--- src/rtl/line_rasterizer.sv ---
// rtl/line_rasterizer.sv - Bresenham line rasterizer, one pixel per cycle on a stallable stream
//
// Accepts one edge (x0,y0)->(x1,y1) per handshake while idle, then walks it with
// integer Bresenham stepping and emits each pixel coordinate on a valid/ready stream.
//
// Parameters:
//   COORD_W   signed coordinate width (two's complement)
//   SCREEN_W  visible width, only used when LINE_RASTERIZER_CLIP_EN is defined
//   SCREEN_H  visible height, only used when LINE_RASTERIZER_CLIP_EN is defined
//
// Ports:
//   i_clk, i_rst_n           clock, asynchronous active-low reset
//   i_vtx_valid/o_vtx_ready  endpoint handshake (ready only while idle)
//   i_x0,i_y0,i_x1,i_y1      signed endpoints, captured on accept
//   o_px_valid/i_px_ready    pixel stream handshake
//   o_px_x,o_px_y,o_px_last  pixel coordinate and final-pixel flag
//   o_busy                   line in setup or stepping
//   o_done                   one-cycle pulse after the final pixel retires
//
// Optional feature macro: LINE_RASTERIZER_CLIP_EN drops off-screen pixels.

module line_rasterizer #(
  parameter int COORD_W  = 12,
  parameter int SCREEN_W = 640,
  parameter int SCREEN_H = 480
) (
  input  logic                      i_clk,
  input  logic                      i_rst_n,
  input  logic                      i_vtx_valid,
  output logic                      o_vtx_ready,
  input  logic signed [COORD_W-1:0] i_x0,
  input  logic signed [COORD_W-1:0] i_y0,
  input  logic signed [COORD_W-1:0] i_x1,
  input  logic signed [COORD_W-1:0] i_y1,
  output logic                      o_px_valid,
  input  logic                      i_px_ready,
  output logic signed [COORD_W-1:0] o_px_x,
  output logic signed [COORD_W-1:0] o_px_y,
  output logic                      o_px_last,
  output logic                      o_busy,
  output logic                      o_done
);

  // Two guard bits keep |dx|, |dy| and 2*err from overflowing.
  localparam int IW = COORD_W + 2;
  localparam logic signed [IW-1:0] ZERO = IW'(0);
  localparam logic signed [IW-1:0] P_ONE = IW'(1);
  localparam logic signed [IW-1:0] M_ONE = -IW'(1);

  typedef enum logic [1:0] {S_IDLE, S_SETUP, S_STEP} state_t;
  state_t state, state_nxt;

  logic signed [COORD_W-1:0] x0_q, y0_q, x1_q, y1_q;
  logic signed [IW-1:0]      dx_q, dy_q, sx_q, sy_q, err_q, cur_x_q, cur_y_q;
  logic                      at_end_q;

  logic signed [IW-1:0] x0e, y0e, x1e, y1e, ddx, ddy, abs_dx, neg_ady;
  logic signed [IW:0]   e2;
  logic signed [IW-1:0] nxt_x, nxt_y, nxt_err;
  logic                 nxt_end, setup_end, retire;
  logic                 vis_setup, vis_next;

  // Setup arithmetic from the captured endpoints.
  always_comb begin
    x0e       = IW'(x0_q);
    y0e       = IW'(y0_q);
    x1e       = IW'(x1_q);
    y1e       = IW'(y1_q);
    ddx       = x1e - x0e;
    ddy       = y1e - y0e;
    abs_dx    = ddx[IW-1] ? -ddx : ddx;
    neg_ady   = ddy[IW-1] ? ddy : -ddy;
    setup_end = (x0_q == x1_q) && (y0_q == y1_q);
  end

  // One Bresenham step; both axis decisions use the pre-step error.
  always_comb begin
    e2      = $signed({err_q, 1'b0});
    nxt_x   = cur_x_q;
    nxt_y   = cur_y_q;
    nxt_err = err_q;
    if (e2 >= dy_q) begin
      nxt_err = nxt_err + dy_q;
      nxt_x   = cur_x_q + sx_q;
    end
    if (e2 <= dx_q) begin
      nxt_err = nxt_err + dx_q;
      nxt_y   = cur_y_q + sy_q;
    end
    nxt_end = (nxt_x == x1e) && (nxt_y == y1e);
  end

`ifdef LINE_RASTERIZER_CLIP_EN
  function automatic logic on_screen(input logic signed [IW-1:0] x,
                                     input logic signed [IW-1:0] y);
    return (x >= ZERO) && (x < IW'(SCREEN_W)) && (y >= ZERO) && (y < IW'(SCREEN_H));
  endfunction
  assign vis_setup = on_screen(x0e, y0e);
  assign vis_next  = on_screen(nxt_x, nxt_y);
`else
  assign vis_setup = 1'b1;
  assign vis_next  = 1'b1;
`endif

  // A hidden (clipped) pixel retires on its own; a presented one waits for ready.
  assign retire      = (state == S_STEP) && (o_px_valid ? i_px_ready : 1'b1);
  assign o_vtx_ready = (state == S_IDLE);

  always_ff @(posedge i_clk or negedge i_rst_n) begin
    if (!i_rst_n) state <= S_IDLE;
    else          state <= state_nxt;
  end

  always_comb begin
    state_nxt = state;
    case (state)
      S_IDLE:  if (i_vtx_valid) state_nxt = S_SETUP;
      S_SETUP: state_nxt = S_STEP;
      S_STEP:  if (retire && at_end_q) state_nxt = S_IDLE;
      default: state_nxt = S_IDLE;
    endcase
  end

  always_ff @(posedge i_clk or negedge i_rst_n) begin
    if (!i_rst_n) begin
      x0_q <= '0; y0_q <= '0; x1_q <= '0; y1_q <= '0;
      dx_q <= '0; dy_q <= '0; sx_q <= '0; sy_q <= '0;
      err_q <= '0; cur_x_q <= '0; cur_y_q <= '0; at_end_q <= 1'b0;
      o_px_valid <= 1'b0; o_px_last <= 1'b0;
      o_px_x <= '0; o_px_y <= '0;
      o_busy <= 1'b0; o_done <= 1'b0;
    end else begin
      o_done <= 1'b0;
      case (state)
        S_IDLE: begin
          if (i_vtx_valid) begin
            x0_q <= i_x0; y0_q <= i_y0; x1_q <= i_x1; y1_q <= i_y1;
            o_busy <= 1'b1;
          end
        end
        S_SETUP: begin
          dx_q       <= abs_dx;
          dy_q       <= neg_ady;
          sx_q       <= (ddx > ZERO) ? P_ONE : M_ONE;
          sy_q       <= (ddy > ZERO) ? P_ONE : M_ONE;
          err_q      <= abs_dx + neg_ady;
          cur_x_q    <= x0e;
          cur_y_q    <= y0e;
          at_end_q   <= setup_end;
          o_px_x     <= x0_q;
          o_px_y     <= y0_q;
          o_px_valid <= vis_setup;
          o_px_last  <= setup_end && vis_setup;
        end
        S_STEP: begin
          if (retire) begin
            if (at_end_q) begin
              o_px_valid <= 1'b0;
              o_px_last  <= 1'b0;
              o_busy     <= 1'b0;
              o_done     <= 1'b1;
            end else begin
              err_q      <= nxt_err;
              cur_x_q    <= nxt_x;
              cur_y_q    <= nxt_y;
              at_end_q   <= nxt_end;
              o_px_x     <= nxt_x[COORD_W-1:0];
              o_px_y     <= nxt_y[COORD_W-1:0];
              o_px_valid <= vis_next;
              o_px_last  <= nxt_end && vis_next;
            end
          end
        end
        default: ;
      endcase
    end
  end

endmodule
--- config.mk ---
export PLATFORM = ihp-sg13g2
export DESIGN_NAME = line_rasterizer
export DESIGN_NICKNAME = d
export VERILOG_FILES = /design/src/rtl/line_rasterizer.sv
export SDC_FILE = /design/constraint.sdc
export NUM_CORES = 1
export LEC_CHECK = 0
export BUFFER_PORTS_ARGS = -buffer_cell sg13g2_buf_2
export CAP_MARGIN = 40
export CELL_PAD_IN_SITES_DETAIL_PLACEMENT = 1
export CELL_PAD_IN_SITES_GLOBAL_PLACEMENT = 1
export CORE_MARGIN = 35
export CORE_UTILIZATION = 25
export CTS_BUF_LIST = sg13g2_buf_8
export DETAILED_ROUTE_END_ITERATION = 8
export PLACE_DENSITY_LB_ADDON = 0.1
export SKIP_CTS_REPAIR_TIMING = 1
export SYNTH_ARGS = -nofsm -noshare
export SYNTH_HDL_FRONTEND = slang
export SYNTH_SLANG_ARGS = --single-unit
--- constraint.sdc ---
create_clock -name i_clk -period 7.32 [get_ports i_clk]
set_input_delay 1.098 -clock i_clk [delete_from_list [all_inputs] [get_ports i_clk]]
set_output_delay 1.098 -clock i_clk [all_outputs]
set_load 0.02 [all_outputs]
Word level (Yosys, flattened, before mapping)

Cells that the tools add are included.

Add/sub/neg operators: 9
Multipliers: 0
Eq/ne operators: 11
Div/mod/pow operators: 0
Mux-type cells: 43
Bitwise logic cells: 0
Order comparisons: 4
Reductions and logical operators: 12
Shift operators: 0

Operators with widths:

| operator            | count |
|---|---|
| $mux 14             | 14 |
| $pmux 14 s2         | 3 |
| $add 14x14->14      | 5 |
| $mux 12             | 4 |
| $pmux 12 s2         | 2 |
| $eq 14x12->1        | 2 |
| $neg 13->14         | 2 |
| $gt 13x1->1 const B | 2 |
| $sub 12x12->13      | 2 |
| $eq 12x12->1        | 2 |
| $ge 15x14->1        | 1 |
| $le 15x14->1        | 1 |
| $mux 1              | 13 |
| $ne 2x2->1 const B  | 4 |
| $pmux 1 s2          | 4 |
| $pmux 2 s3          | 1 |
| $reduce_and 2->1    | 3 |
| $logic_and 1x1->1   | 4 |
| $mux 2              | 2 |
| $reduce_and 4->1    | 1 |
| $reduce_bool 2->1   | 2 |
| $reduce_and 3->1    | 1 |
| $eq 2x1->1 const B  | 1 |
| $eq 2x2->1 const B  | 1 |
| other kinds (2)     | 2 |

Memory bits (writable): 0
Memories: 0
ROM bits: 0
Output and inout bits: 29
Latch bits: 0
Flip-flop bits (word level): 177

Depth between registers and ports, before layout

Gate-level depths: netlist (run 1).

Depth in word-level cells: 7
Mapped depth: 26
Mapped depth without buffers: 16

Least setup slack after synthesis (run 1)

No wires, ideal clock.

Path kind: reg-to-reg
Start point: register y1_q[0]
End point: register err_q[13]
Path buffers: 8
Clock period less this slack: 2.967 ns
Cell stages (with the launch flop): 25
Data required time: 7.193 ns
Slack: 4.353 ns
Arrival time: 2.839 ns
Setup time: 0.127 ns
Path through: dfrbpq_1 buf_8 nand2b_2 a221oi_1 or4_1 buf_8 nand4_1 buf_4 a21oi_2 buf_4 xnor2_1 mux2_1 a221oi_1 buf_2 nor3_1 or4_1 buf_2 a221oi_1 buf_4 nor4_1 or4_1 buf_4 nor3_1 nor3_1 a22oi_1

Cells in the longest elaborated chain, start to end: 5

RTL lines:

| what                     | RTL line | RTL |
|---|---|---|
| start: declaration       | 53       | `logic signed [COORD_W-1:0] x0_q, y0_q, x1_q, y1_q;` |
| start signal: assignment | 137      | `x0_q <= i_x0; y0_q <= i_y0; x1_q <= i_x1; y1_q <= i_y1;` |
| $sub 12x12->13 *         | 70       | `ddy = y1e - y0e;` |
| $neg 13->14              | 72       | `neg_ady = ddy[IW-1] ? ddy : -ddy;` |
| $mux 14 *                | 72       |  |
| $add 14x14->14 *         | 146      | `err_q <= abs_dx + neg_ady;` |
| $pmux 14 s2 *            | 134      | `case (state)` |
| end signal: assignment   | 146      |  |
| end signal: assignment   | 163      | `err_q <= nxt_err;` |
| end: declaration         | 54       | `logic signed [IW-1:0] dx_q, dy_q, sx_q, sy_q, err_q, cur_x_q, cur_y_q;` |

Every way passes the cells marked *; elsewhere a longest branch is shown, timed or not.
A chain may end at the register's enable or synchronous reset.

Final worst setup path (run 1)

Start point: register y1_q[0]
End point: register err_q[12]

Same word-level chain as after synthesis.

==> run_summary.xml, run 1 <==
<?xml version="1.0" encoding="UTF-8"?>
<metrics>
  <group name="outcome">
    <metric name="status" unit="">finished, violations left</metric>
    <metric name="failed_checks" unit="">fanout limit</metric>
  </group>
  <group name="detailed_routing">
    <metric name="antenna_violating_nets_post_route" unit="">0</metric>
    <metric name="dr.first_iter.drc_count" unit="">507</metric>
    <metric name="num_vias" unit="">11900</metric>
    <metric name="vias_per_cell" unit="">6.68</metric>
    <metric name="wl_per_cell" unit="um">37.8</metric>
    <metric name="number_of_iterations_in_the_first_detailed_routing_pass" unit="">4</metric>
    <metric name="dr_drc_count" unit="">0</metric>
    <metric name="detail_route.wirelength" unit="um">67200</metric>
  </group>
  <group name="die">
    <metric name="num_tap_cells" unit="">0</metric>
    <metric name="die_x" unit="um">372</metric>
    <metric name="num_rows" unit="">79</metric>
    <metric name="pin_count" unit="">81</metric>
    <metric name="initial_utilization" unit="%">25.3</metric>
    <metric name="fp.dieArea" unit="um^2">139000</metric>
    <metric name="die_height" unit="um">372</metric>
    <metric name="area_inside_the_core_boundary" unit="um^2">90300</metric>
  </group>
  <group name="final_layout">
    <metric name="post_route_cells_drive_above_1_share" unit="%">8.04</metric>
    <metric name="antenna_cells" unit="">0</metric>
    <metric name="number_of_nets_in_the_layout" unit="">1829</metric>
    <metric name="synthToLayoutAreaGrowth" unit="%">2.19</metric>
  </group>
  <group name="logic_synthesis">
    <metric name="synthDistinctLibCells" unit="">36</metric>
    <metric name="synth.area.top_cells" unit="">sg13g2_dfrbpq_1 27%, sg13g2_o21ai_1 7.2%, sg13g2_xnor2_1 7.0%</metric>
    <metric name="syn_std_cell_area" unit="um^2">22900</metric>
    <metric name="syn_inst" unit="">1793</metric>
    <metric name="synth_most_common_cell" unit="">sg13g2_buf_1</metric>
    <metric name="post_synth_most_frequent_cells" unit="">187 x sg13g2_buf_1, 182 x sg13g2_o21ai_1, 142 x sg13g2_nand2_1</metric>
    <metric name="synth.ff_latch_count" unit="">125</metric>
    <metric name="synth.top_cell.area_share" unit="%">26.8</metric>
    <metric name="synth_ff_type" unit="">sg13g2_dfrbpq_1</metric>
    <metric name="postSynthAreaPerCell" unit="um^2">12.8</metric>
    <metric name="synth.largest_area_cell" unit="">sg13g2_dfrbpq_1</metric>
    <metric name="synth_nets" unit="">1845</metric>
    <metric name="synth.yosys.warnings" unit="">1</metric>
    <metric name="synth_sequential_area_ratio" unit="%">26.8</metric>
  </group>
  <group name="clocking">
    <metric name="ctsRootBufferMaster" unit="">sg13g2_buf_8</metric>
    <metric name="cts.sinks" unit="">125</metric>
    <metric name="insertion_delay_of_the_later_clocked_pin_in_the_worst_skew_pair" unit="ps">340</metric>
    <metric name="cts-buffers-inserted" unit="">49</metric>
    <metric name="tritoncts" unit="">built</metric>
    <metric name="clkSlewWorstSetupHoldPaths" unit="ps">20</metric>
    <metric name="htree_levels" unit="">5</metric>
    <metric name="max-clock-path-buffers" unit="">3</metric>
  </group>
  <group name="grt">
    <metric name="antenna_found_initial" unit="">0</metric>
    <metric name="all_layer_global_routing_usage" unit="%">6.34</metric>
    <metric name="grt_max_degree" unit="">17</metric>
    <metric name="first_pass_grt_wire_length" unit="um">98600</metric>
    <metric name="first_global_vias" unit="">12800</metric>
    <metric name="grt-ovfl-total" unit="">0</metric>
  </group>
  <group name="hold_path">
    <metric name="worst_hold_path.num_cells" unit="">2</metric>
    <metric name="hp-class" unit="">reg -&gt; reg</metric>
  </group>
  <group name="critical_path">
    <metric name="required" unit="ps">7520</metric>
    <metric name="r2r_cells" unit="">16</metric>
    <metric name="critical_path_peak_fanout" unit="">8</metric>
    <metric name="critPathMaxStageDelay" unit="ps">400</metric>
    <metric name="worst_r2r_setup_slack" unit="ps">3430</metric>
    <metric name="depth_of_the_critical_timing_path_with_buffers_and_inverters_included" unit="">16</metric>
    <metric name="worstSetupEndpointType" unit="">flip-flop</metric>
    <metric name="cp.arrival" unit="ps">4090</metric>
    <metric name="critical_path_buf_inv_count" unit="">0</metric>
    <metric name="timing.critical_path.cells" unit="">nand2b_2, a221oi_1, or4_1, nand4_1, a21oi_2, xnor2_1, mux2_1, a221oi_1, nor3_1, or4_1, a221oi_1, nor4_1, or4_1, nor3_1, nor4_1, a22oi_1</metric>
    <metric name="critPathTopFamily" unit="">simple AND/OR/NAND/NOR gates</metric>
    <metric name="worstSetupStartpointType" unit="">flip-flop</metric>
    <metric name="worst_path_max_delay_cell" unit="">sg13g2_a221oi_1</metric>
    <metric name="timing_worst_setup_path_type" unit="">reg -&gt; reg</metric>
  </group>
  <group name="timing">
    <metric name="fanout_violations" unit="">1</metric>
    <metric name="max_slew_margin" unit="%">76.9</metric>
    <metric name="worstMarginPinSlew" unit="ps">579</metric>
    <metric name="finalWorstPathRequiredPeriod" unit="ps">3890</metric>
    <metric name="setup_violations" unit="">0</metric>
    <metric name="worst_case_clock_skew" unit="ps">13.3</metric>
    <metric name="timing.final.max_slew_violations" unit="">0</metric>
    <metric name="final-hold-violation-count" unit="">0</metric>
    <metric name="final_tns_setup" unit="ps">0</metric>
    <metric name="rsz0062_at_grt" unit="">false</metric>
    <metric name="whs" unit="ps">311</metric>
    <metric name="timing.fmax" unit="MHz">257</metric>
    <metric name="min_period_over_period" unit="%">53.1</metric>
  </group>
  <group name="power">
    <metric name="leakage_power" unit="uW">4.13</metric>
    <metric name="vdd_ir_drop_max" unit="mV">13.6</metric>
    <metric name="powerDensity" unit="nW/um^2">75.8</metric>
  </group>
  <group name="run">
    <metric name="cap_violations" unit="">0</metric>
  </group>
  <group name="placement">
    <metric name="dp_hpwl" unit="um">56200</metric>
    <metric name="place.port_buffers" unit="">80</metric>
    <metric name="globalplace.congestion" unit="">0.482</metric>
  </group>
</metrics>
## placed cells by master (no fill, tap or decap), drive strengths merged, types with 15 or more instances in the layout
cell | netlist | layout
and3 | 21 | 21
o21ai | 182 | 182
nor2b | 46 | 46
nand2 | 142 | 142
a21o | 38 | 38
nor4 | 32 | 32
xnor2 | 111 | 111
a22oi | 31 | 31
inv | 72 | 75
nand3 | 79 | 79
buf | 274 | 256
and2 | 25 | 25
or4 | 15 | 15
a221oi | 42 | 42
or2 | 31 | 31
nor2 | 114 | 114
mux2 | 80 | 80
nand2b | 48 | 48
nor3 | 66 | 66
a21oi | 100 | 100
dfrbpq | 125 | 125
or3 | 23 | 23
xor2 | 43 | 43
nand4 | 30 | 30
## power breakdown
part | switching (uW) | internal (uW)
logic | 62.1 | 37.1
registers | 7.03 | 922
clock network | 251 | 490
total | 320 | 1450
## cell families after synthesis
group / synth area share [%]
AO/OA/AOI/OAI: 17.5
XOR/XNOR: 9.77
buffers and inverters: 11.9
flip-flops: 26.8
multiplexers: 6.35
AND/OR/NAND/NOR: 27.7
## final cells by class
| type | count | area [um^2] |
|---|---|---|
| repair buffers | 207 | 1650 |
| inverters | 72 | 394 |
| clock inverters | 3 | 16.3 |
| multi-input cells | 1322 | 14000 |
| flip-flops and latches | 125 | 6120 |
| fillers | 6776 | 66900 |
| clock buffers | 49 | 1160 |
## routing by layer
metal	track usage, %	wire, um	part of all wire (%)	vias up
Metal1	-	-	-	6146
Metal2	14.1	33500	50	5614
Metal3	11.4	33100	49	113
Metal4	0	646	0.96	2
Metal5	0	30	0.045	-
## worst paths after layout
path | from | end
setup / recovery | y1_q[0] | err_q[12]
max in group asynchronous | i_rst_n | y0_q[7]
min in group asynchronous | i_rst_n | cur_x_q[13]
hold reg to reg | o_busy | o_busy
setup reg to reg | y1_q[0] | err_q[12]
hold / removal | o_busy | o_busy
## state kept, by name, summed over array words and instances, names as in the netlist, 2 cells and up
name     count
cur_y_q      3
x0_q        12
cur_x_q      3
y1_q        12
dx_q        12
err_q       14
o_px_y      11
o_px_x      11
x1_q        12
dy_q        13
y0_q        12
sx_q         2
state        2
## worst register-to-register path, delay by kind of cell (launching register included)
| kind | cells | stage delay (ps) |
|---|---|---|
| and+or+nand+nor | 9 | 1730 |
| AOI/OAI and AO/OA | 5 | 1380 |
| DFF | 1 | 270 |
| muxes | 1 | 200 |
| xor gates and xnor gates | 1 | 160 |
## per-stage QoR
step                setup WS (ps)  std cells  instance area (um^2)  utilization [%]  total power, uW
finish                       3430       1778                 23400             25.9             1770
global route                 3000       1778                 23400             25.9             1830
CTS                          3400       1778                 23400             25.9             1790
detailed placement           3460       1726                 22200             24.6             1040
global placement             3530       1726                 22200             24.6             1040
floorplan                    4350       1793                 22900                -              994
(Power assumes the default switching activity.)
==> run 2: changes to the inputs <==
==> constraint.sdc (replaced) <==
create_clock -name i_clk -period 3.59 [get_ports i_clk]
set_input_delay 0.5385 -clock i_clk [delete_from_list [all_inputs] [get_ports i_clk]]
set_output_delay 0.5385 -clock i_clk [all_outputs]
set_load 0.02 [all_outputs]
==> run 2 against run 1 <==
  * The run still ends with fanout limit unresolved
  * Worst hold slack worse by 3.0 ps
  * Combinational power rose by 110%
  * Register-to-register slack lost 3200 ps
  * Sequential share of layout area down 0.48 points
  * Fmax is 17% higher
  * Sequential power rose by 100%
  * Setup slack got worse by 3200 ps
  * Via count rose by 1.6%
  * Critical endpoint is now o_px_last
  * Largest cell class unchanged
==> run_summary.xml, run 2 (synthesis gave the netlist of run 1 again) <==
<?xml version="1.0" encoding="UTF-8"?>
<metrics>
  <group name="final_layout">
    <metric name="synthToLayoutAreaGrowth" unit="%">4.08</metric>
    <metric name="finalInstanceArea" unit="um^2">23800</metric>
    <metric name="mostFrequentLayoutCells" unit="">182 x sg13g2_o21ai_1, 166 x sg13g2_buf_1, 142 x sg13g2_nand2_1</metric>
    <metric name="registers.top_by_ff_count" unit="">err_q</metric>
    <metric name="antenna_cells" unit="">0</metric>
    <metric name="instances_no_fill" unit="">1829</metric>
    <metric name="number_of_nets_in_the_layout" unit="">1880</metric>
    <metric name="largest_reg_flops" unit="">14</metric>
    <metric name="biggestRegsByFlops" unit="">err_q x14, dy_q x13</metric>
    <metric name="layout_commonest_cell" unit="">sg13g2_o21ai_1</metric>
    <metric name="post_route_cells_drive_above_1_share" unit="%">8.58</metric>
  </group>
  <group name="critical_path">
    <metric name="cp.arrival" unit="ps">3510</metric>
    <metric name="rr_endpoint" unit="">o_px_last</metric>
    <metric name="timing_worst_setup_path_type" unit="">reg -&gt; reg</metric>
    <metric name="worst_reg2reg_path_startpoint" unit="">err_q[0]</metric>
    <metric name="r2r_cells" unit="">20</metric>
    <metric name="required" unit="ps">3790</metric>
    <metric name="setup.worst_path.end" unit="">o_px_last</metric>
    <metric name="critical_path_peak_fanout" unit="">8</metric>
    <metric name="crit_path_start" unit="">err_q[0]</metric>
    <metric name="worst_r2r_setup_slack" unit="ps">280</metric>
    <metric name="worstSetupStartpointType" unit="">flip-flop</metric>
    <metric name="worstSetupEndpointType" unit="">flip-flop</metric>
  </group>
  <group name="placement">
    <metric name="placed_insts" unit="">1762</metric>
    <metric name="place_area" unit="um^2">22500</metric>
    <metric name="globalplace.congestion" unit="">0.477</metric>
    <metric name="place.port_buffers" unit="">80</metric>
    <metric name="dp_hpwl" unit="um">57300</metric>
  </group>
  <group name="die">
    <metric name="die_x" unit="um">372</metric>
    <metric name="die_height" unit="um">372</metric>
    <metric name="fp.dieArea" unit="um^2">139000</metric>
    <metric name="initial_utilization" unit="%">25.3</metric>
    <metric name="num_tap_cells" unit="">0</metric>
    <metric name="area_inside_the_core_boundary" unit="um^2">90300</metric>
    <metric name="pin_count" unit="">81</metric>
    <metric name="num_rows" unit="">79</metric>
  </group>
  <group name="timing">
    <metric name="timing.fmax" unit="MHz">302</metric>
    <metric name="worst_case_clock_skew" unit="ps">9.03</metric>
    <metric name="final-hold-violation-count" unit="">0</metric>
    <metric name="worstMarginPinSlew" unit="ps">535</metric>
    <metric name="rsz0062_at_grt" unit="">true</metric>
    <metric name="finalWorstPathRequiredPeriod" unit="ps">3310</metric>
    <metric name="setup_violations" unit="">0</metric>
    <metric name="timing.final.max_slew_violations" unit="">0</metric>
    <metric name="max_slew_margin" unit="%">78.7</metric>
    <metric name="min_period_over_period" unit="%">92.2</metric>
    <metric name="fanout_violations" unit="">1</metric>
  </group>
  <group name="power">
    <metric name="totalPowerFinal" unit="uW">3620</metric>
    <metric name="vdd_ir_drop_max" unit="mV">3.96</metric>
    <metric name="leakage_power" unit="uW">4.09</metric>
    <metric name="powerDensity" unit="nW/um^2">152</metric>
  </group>
  <group name="outcome">
    <metric name="status" unit="">finished, violations left</metric>
    <metric name="failed_checks" unit="">fanout limit</metric>
  </group>
  <group name="clocking">
    <metric name="clkSlewWorstSetupHoldPaths" unit="ps">30</metric>
    <metric name="max-clock-path-buffers" unit="">3</metric>
    <metric name="tritoncts" unit="">built</metric>
    <metric name="ctsRootBufferMaster" unit="">sg13g2_buf_8</metric>
    <metric name="insertion_delay_of_the_later_clocked_pin_in_the_worst_skew_pair" unit="ps">330</metric>
    <metric name="cts.sinks" unit="">125</metric>
    <metric name="cts-buffers-inserted" unit="">49</metric>
    <metric name="htree_levels" unit="">5</metric>
  </group>
  <group name="grt">
    <metric name="first_global_vias" unit="">13100</metric>
    <metric name="antenna_found_initial" unit="">0</metric>
    <metric name="first_pass_grt_wire_length" unit="um">100000</metric>
    <metric name="grt_max_degree" unit="">17</metric>
    <metric name="all_layer_global_routing_usage" unit="%">6.42</metric>
    <metric name="grt-ovfl-total" unit="">0</metric>
  </group>
  <group name="detailed_routing">
    <metric name="vias_per_cell" unit="">6.60</metric>
    <metric name="detail_route.wirelength" unit="um">68800</metric>
    <metric name="dr.first_iter.drc_count" unit="">514</metric>
    <metric name="num_vias" unit="">12100</metric>
    <metric name="dr_drc_count" unit="">0</metric>
    <metric name="wl_per_cell" unit="um">37.6</metric>
    <metric name="number_of_iterations_in_the_first_detailed_routing_pass" unit="">4</metric>
    <metric name="antenna_violating_nets_post_route" unit="">0</metric>
  </group>
  <group name="run">
    <metric name="cap_violations" unit="">0</metric>
  </group>
  <group name="hold_path">
    <metric name="hp-class" unit="">reg -&gt; reg</metric>
  </group>
</metrics>
-- run 2: cell count changes in the layout (fill, tap and decap cells not counted), sizes merged --
cell,change
buf,+51
-- run 2: per-layer routing --
metal | routed length [um] | GRT usage (%) | share of wire [%] | vias to the layer above
Metal1 | - | - | - | 6245
Metal2 | 34200 | 14.1 | 50 | 5752
Metal3 | 34200 | 11.7 | 50 | 72
Metal4 | 361 | 0 | 0.52 | 0
Metal5 | 0 | 0 | 0 | -
-- run 2: worst min-delay path by stage --
stage	start	to	slack (ps)	depth (start not counted)
2_1_floorplan	cur_y_q[13]	cur_y_q[13]	310	1
3_3_place_gp	o_busy	o_busy	290	2
3_5_place_dp	o_busy	o_busy	310	2
4_1_cts	o_busy	o_busy	320	2
5_1_grt	i_y1[10]	y1_q[10]	310	2
6_report	o_busy	o_busy	310	2
-- run 2: area by class of cell --
cell class / instances / area (um^2)
Fill cell: 6833 / 66500
Clock buffer: 49 / 1160
Sequential cell: 125 / 6120
Multi-Input combinational cell: 1322 / 14100
Inverter: 72 / 394
Timing Repair Buffer: 258 / 2070
Clock inverter: 3 / 16.3
-- run 2: where the power goes --
group	switching [uW]	internal, uW
clock network	523	999
registers	13.9	1880
logic	126	77.3
total	664	2960
-- run 2: worst max-delay path, cell delays in order, from the launching register on --
cell and delay [ps]:
sg13g2_dfrbpq_1 210, sg13g2_buf_1 180, sg13g2_inv_1 120, sg13g2_a221oi_1 210, sg13g2_o21ai_1 90, sg13g2_a221oi_1 190
sg13g2_o21ai_1 120, sg13g2_a21o_1 130, sg13g2_a221oi_1 180, sg13g2_a21oi_1 110, sg13g2_nor3_1 190, sg13g2_buf_1 200
sg13g2_buf_2 160, sg13g2_nor3_1 140, sg13g2_nand3b_1 90, sg13g2_nand4_1 140, sg13g2_nor4_1 210, sg13g2_nand4_1 150
sg13g2_buf_1 150, sg13g2_o21ai_1 110, sg13g2_mux2_1 110
-- run 2: stage by stage --
step                      setup slack, ps  setup TNS, ps  util [%]  hold slack [ps]
after floorplan                       623              0         -              309
after global placement                119              0      24.9              287
after detailed placement             88.5              0      24.9              314
after CTS                            48.6              0      26.2              317
after global routing                -7.98          -7.98      26.4              305
final                                 279              0      26.4              308
==> run 3: changes to the inputs <==
--- a/config.mk
+++ b/config.mk
@@ -7,8 +7,6 @@
 export LEC_CHECK = 0
 export BUFFER_PORTS_ARGS = -buffer_cell sg13g2_buf_2
 export CAP_MARGIN = 40
-export CELL_PAD_IN_SITES_DETAIL_PLACEMENT = 1
-export CELL_PAD_IN_SITES_GLOBAL_PLACEMENT = 1
 export CORE_MARGIN = 35
 export CORE_UTILIZATION = 25
 export CTS_BUF_LIST = sg13g2_buf_8
==> run 3 against run 2 <==
  * The flow still finishes with violations (fanout limit)
  * Global-route usage is 0.35 points lower
  * Fmax increased by 0.63%
  * Wire length down 5.5%
  * Die area did not move
  * Combinational power fell by 2%
  * Via count up 1.4%
  * Clock-buffer cell count is the same
  * Sequential share of layout area is essentially flat
  * Design area down 0.19%
  * Sequential power about the same
  * Critical path depth decreased by 1
  * Clock skew increased by 7.7 ps
  * Highest routed layer is now Metal5
==> run_summary.xml, run 3 (synthesis gave the netlist of run 1 again) <==
<?xml version="1.0" encoding="UTF-8"?>
<metrics>
  <group name="outcome">
    <metric name="status" unit="">finished, violations left</metric>
    <metric name="failed_checks" unit="">fanout limit</metric>
  </group>
  <group name="timing">
    <metric name="max_slew_margin" unit="%">77.1</metric>
    <metric name="worstMarginPinSlew" unit="ps">574</metric>
    <metric name="final_tns_setup" unit="ps">0</metric>
    <metric name="worst_case_clock_skew" unit="ps">16.8</metric>
    <metric name="setup_violations" unit="">0</metric>
    <metric name="timing.fmax" unit="MHz">304</metric>
    <metric name="fanout_violations" unit="">1</metric>
    <metric name="setup_slack" unit="ps">300</metric>
    <metric name="min_period_over_period" unit="%">91.6</metric>
    <metric name="timing.final.max_slew_violations" unit="">0</metric>
    <metric name="final-hold-violation-count" unit="">0</metric>
    <metric name="finalWorstPathRequiredPeriod" unit="ps">3290</metric>
    <metric name="rsz0062_at_grt" unit="">true</metric>
  </group>
  <group name="placement">
    <metric name="dp_hpwl" unit="um">53900</metric>
    <metric name="place_area" unit="um^2">22500</metric>
    <metric name="place.port_buffers" unit="">80</metric>
    <metric name="post-place-ws" unit="ps">130</metric>
    <metric name="globalplace.congestion" unit="">0.480</metric>
  </group>
  <group name="final_layout">
    <metric name="post_route_cells_drive_above_1_share" unit="%">8.43</metric>
    <metric name="ff_latch_area" unit="um^2">6120</metric>
    <metric name="registers.top_by_ff_count" unit="">err_q</metric>
    <metric name="number_of_nets_in_the_layout" unit="">1877</metric>
    <metric name="biggestRegsByFlops" unit="">err_q x14, dy_q x13</metric>
    <metric name="multi_input_gate_area_in_the_final_layout" unit="um^2">14100</metric>
    <metric name="largest_reg_flops" unit="">14</metric>
    <metric name="mostFrequentLayoutCells" unit="">182 x sg13g2_o21ai_1, 167 x sg13g2_buf_1, 142 x sg13g2_nand2_1</metric>
    <metric name="final.fill_count" unit="">6377</metric>
    <metric name="layout_commonest_cell" unit="">sg13g2_o21ai_1</metric>
    <metric name="antenna_cells" unit="">0</metric>
    <metric name="finalInstanceArea" unit="um^2">23800</metric>
    <metric name="synthToLayoutAreaGrowth" unit="%">3.89</metric>
  </group>
  <group name="critical_path">
    <metric name="worst_r2r_setup_slack" unit="ps">300</metric>
    <metric name="worst_reg2reg_path_startpoint" unit="">x1_q[0]</metric>
    <metric name="r2r_cells" unit="">19</metric>
    <metric name="cp.arrival" unit="ps">3480</metric>
    <metric name="critical_path_peak_fanout" unit="">8</metric>
    <metric name="rr_endpoint" unit="">err_q[12]</metric>
    <metric name="required" unit="ps">3780</metric>
    <metric name="worstSetupEndpointType" unit="">flip-flop</metric>
    <metric name="timing_worst_setup_path_type" unit="">reg -&gt; reg</metric>
    <metric name="worstSetupStartpointType" unit="">flip-flop</metric>
  </group>
  <group name="detailed_routing">
    <metric name="antenna_violating_nets_post_route" unit="">0</metric>
    <metric name="dr.first_iter.drc_count" unit="">628</metric>
    <metric name="number_of_iterations_in_the_first_detailed_routing_pass" unit="">4</metric>
    <metric name="dr_drc_count" unit="">0</metric>
    <metric name="num_vias" unit="">12200</metric>
    <metric name="vias_per_cell" unit="">6.70</metric>
    <metric name="wl_per_cell" unit="um">35.6</metric>
    <metric name="detail_route.wirelength" unit="um">65000</metric>
  </group>
  <group name="die">
    <metric name="area_inside_the_core_boundary" unit="um^2">90300</metric>
    <metric name="fp.dieArea" unit="um^2">139000</metric>
    <metric name="die_x" unit="um">372</metric>
    <metric name="num_tap_cells" unit="">0</metric>
    <metric name="die_height" unit="um">372</metric>
    <metric name="num_rows" unit="">79</metric>
    <metric name="pin_count" unit="">81</metric>
    <metric name="initial_utilization" unit="%">25.3</metric>
  </group>
  <group name="clocking">
    <metric name="cts-buffers-inserted" unit="">49</metric>
    <metric name="cts.sinks" unit="">125</metric>
    <metric name="htree_levels" unit="">5</metric>
    <metric name="ctsRootBufferMaster" unit="">sg13g2_buf_8</metric>
    <metric name="clkSlewWorstSetupHoldPaths" unit="ps">30</metric>
    <metric name="insertion_delay_of_the_later_clocked_pin_in_the_worst_skew_pair" unit="ps">330</metric>
    <metric name="max-clock-path-buffers" unit="">3</metric>
    <metric name="tritoncts" unit="">built</metric>
  </group>
  <group name="hold_path">
    <metric name="worst_hold_path.num_cells" unit="">2</metric>
    <metric name="hold_path_end" unit="">o_busy</metric>
    <metric name="hold_path.startpoint" unit="">o_busy</metric>
    <metric name="hp-class" unit="">reg -&gt; reg</metric>
  </group>
  <group name="grt">
    <metric name="first_pass_grt_wire_length" unit="um">95000</metric>
    <metric name="first_global_vias" unit="">12400</metric>
    <metric name="grt-ovfl-total" unit="">0</metric>
    <metric name="grt_max_degree" unit="">17</metric>
    <metric name="all_layer_global_routing_usage" unit="%">6.07</metric>
    <metric name="antenna_found_initial" unit="">0</metric>
  </group>
  <group name="run">
    <metric name="cap_violations" unit="">0</metric>
  </group>
  <group name="power">
    <metric name="leakage_power" unit="uW">4.23</metric>
    <metric name="vdd_ir_drop_max" unit="mV">7.35</metric>
    <metric name="powerDensity" unit="nW/um^2">152</metric>
  </group>
</metrics>
run 3: cell types whose count changed in the layout (fill, tap and decap cells not counted), sizes merged:
cell,previous run,this run
buf,307,304
run 3: worst max-delay path by stage:
stage	start	endpoint	slack (ps)	cells after the start
floorplan	y1_q[0]	err_q[13]	620	24
global placement	x1_q[2]	err_q[12]	140	16
detailed placement	x1_q[0]	err_q[12]	130	16
CTS	x1_q[0]	err_q[12]	80	16
global route	y1_q[0]	err_q[12]	-40	17
finish	x1_q[0]	err_q[12]	300	19
run 3: per-stage QoR:
step                power (uW)  utilization (%)  hold slack (ps)  instances
global route              3740             26.3              323       1826
global placement          2110             24.9              293       1761
finish                    3620             26.3              299       1826
floorplan                 2030                -              309       1793
CTS                       3640             26.2              303       1813
detailed placement        2110             24.9              297       1761
run 3: critical path: stages, from the launching register on:
cell and delay [ps]:
sg13g2_dfrbpq_1 270, sg13g2_nand2b_2 160, sg13g2_o21ai_1 130, sg13g2_a21o_1 190
sg13g2_a221oi_1 280, sg13g2_buf_1 140, sg13g2_buf_2 90, sg13g2_or3_1 90
sg13g2_nand4_1 260, sg13g2_a21o_1 200, sg13g2_a22oi_1 150, sg13g2_nor2_2 90
sg13g2_a21o_1 130, sg13g2_a221oi_1 150, sg13g2_buf_1 170, sg13g2_nor4_1 70
sg13g2_or4_1 260, sg13g2_nor3_1 150, sg13g2_nor4_1 100, sg13g2_a22oi_1 80
run 3: power breakdown:
part | total, uW | switching, uW | internal, uW
registers | 1890 | 14.6 | 1880
clock network | 1530 | 524 | 999
logic | 199 | 123 | 75.9
total | 3620 | 661 | 2950
run 3: layout make-up:
type | instances | share of cell area (%)
Multi-Input combinational cell | 1322 | 59.2
Sequential cell | 125 | 25.8
Timing Repair Buffer | 255 | 8.46
Clock buffer | 49 | 4.86
Inverter | 72 | 1.66
Clock inverter | 3 | 0.0687
run 3: layer usage:
metal / up-vias / share of wire, % / track usage, % / wire length, um
Metal1: 6235 / - / - / -
Metal2: 5827 / 49 / 13.4 / 32000
Metal3: 174 / 49 / 11.0 / 32100
Metal4: 2 / 1.4 / 0 / 896
Metal5: - / 0.0092 / 0 / 6
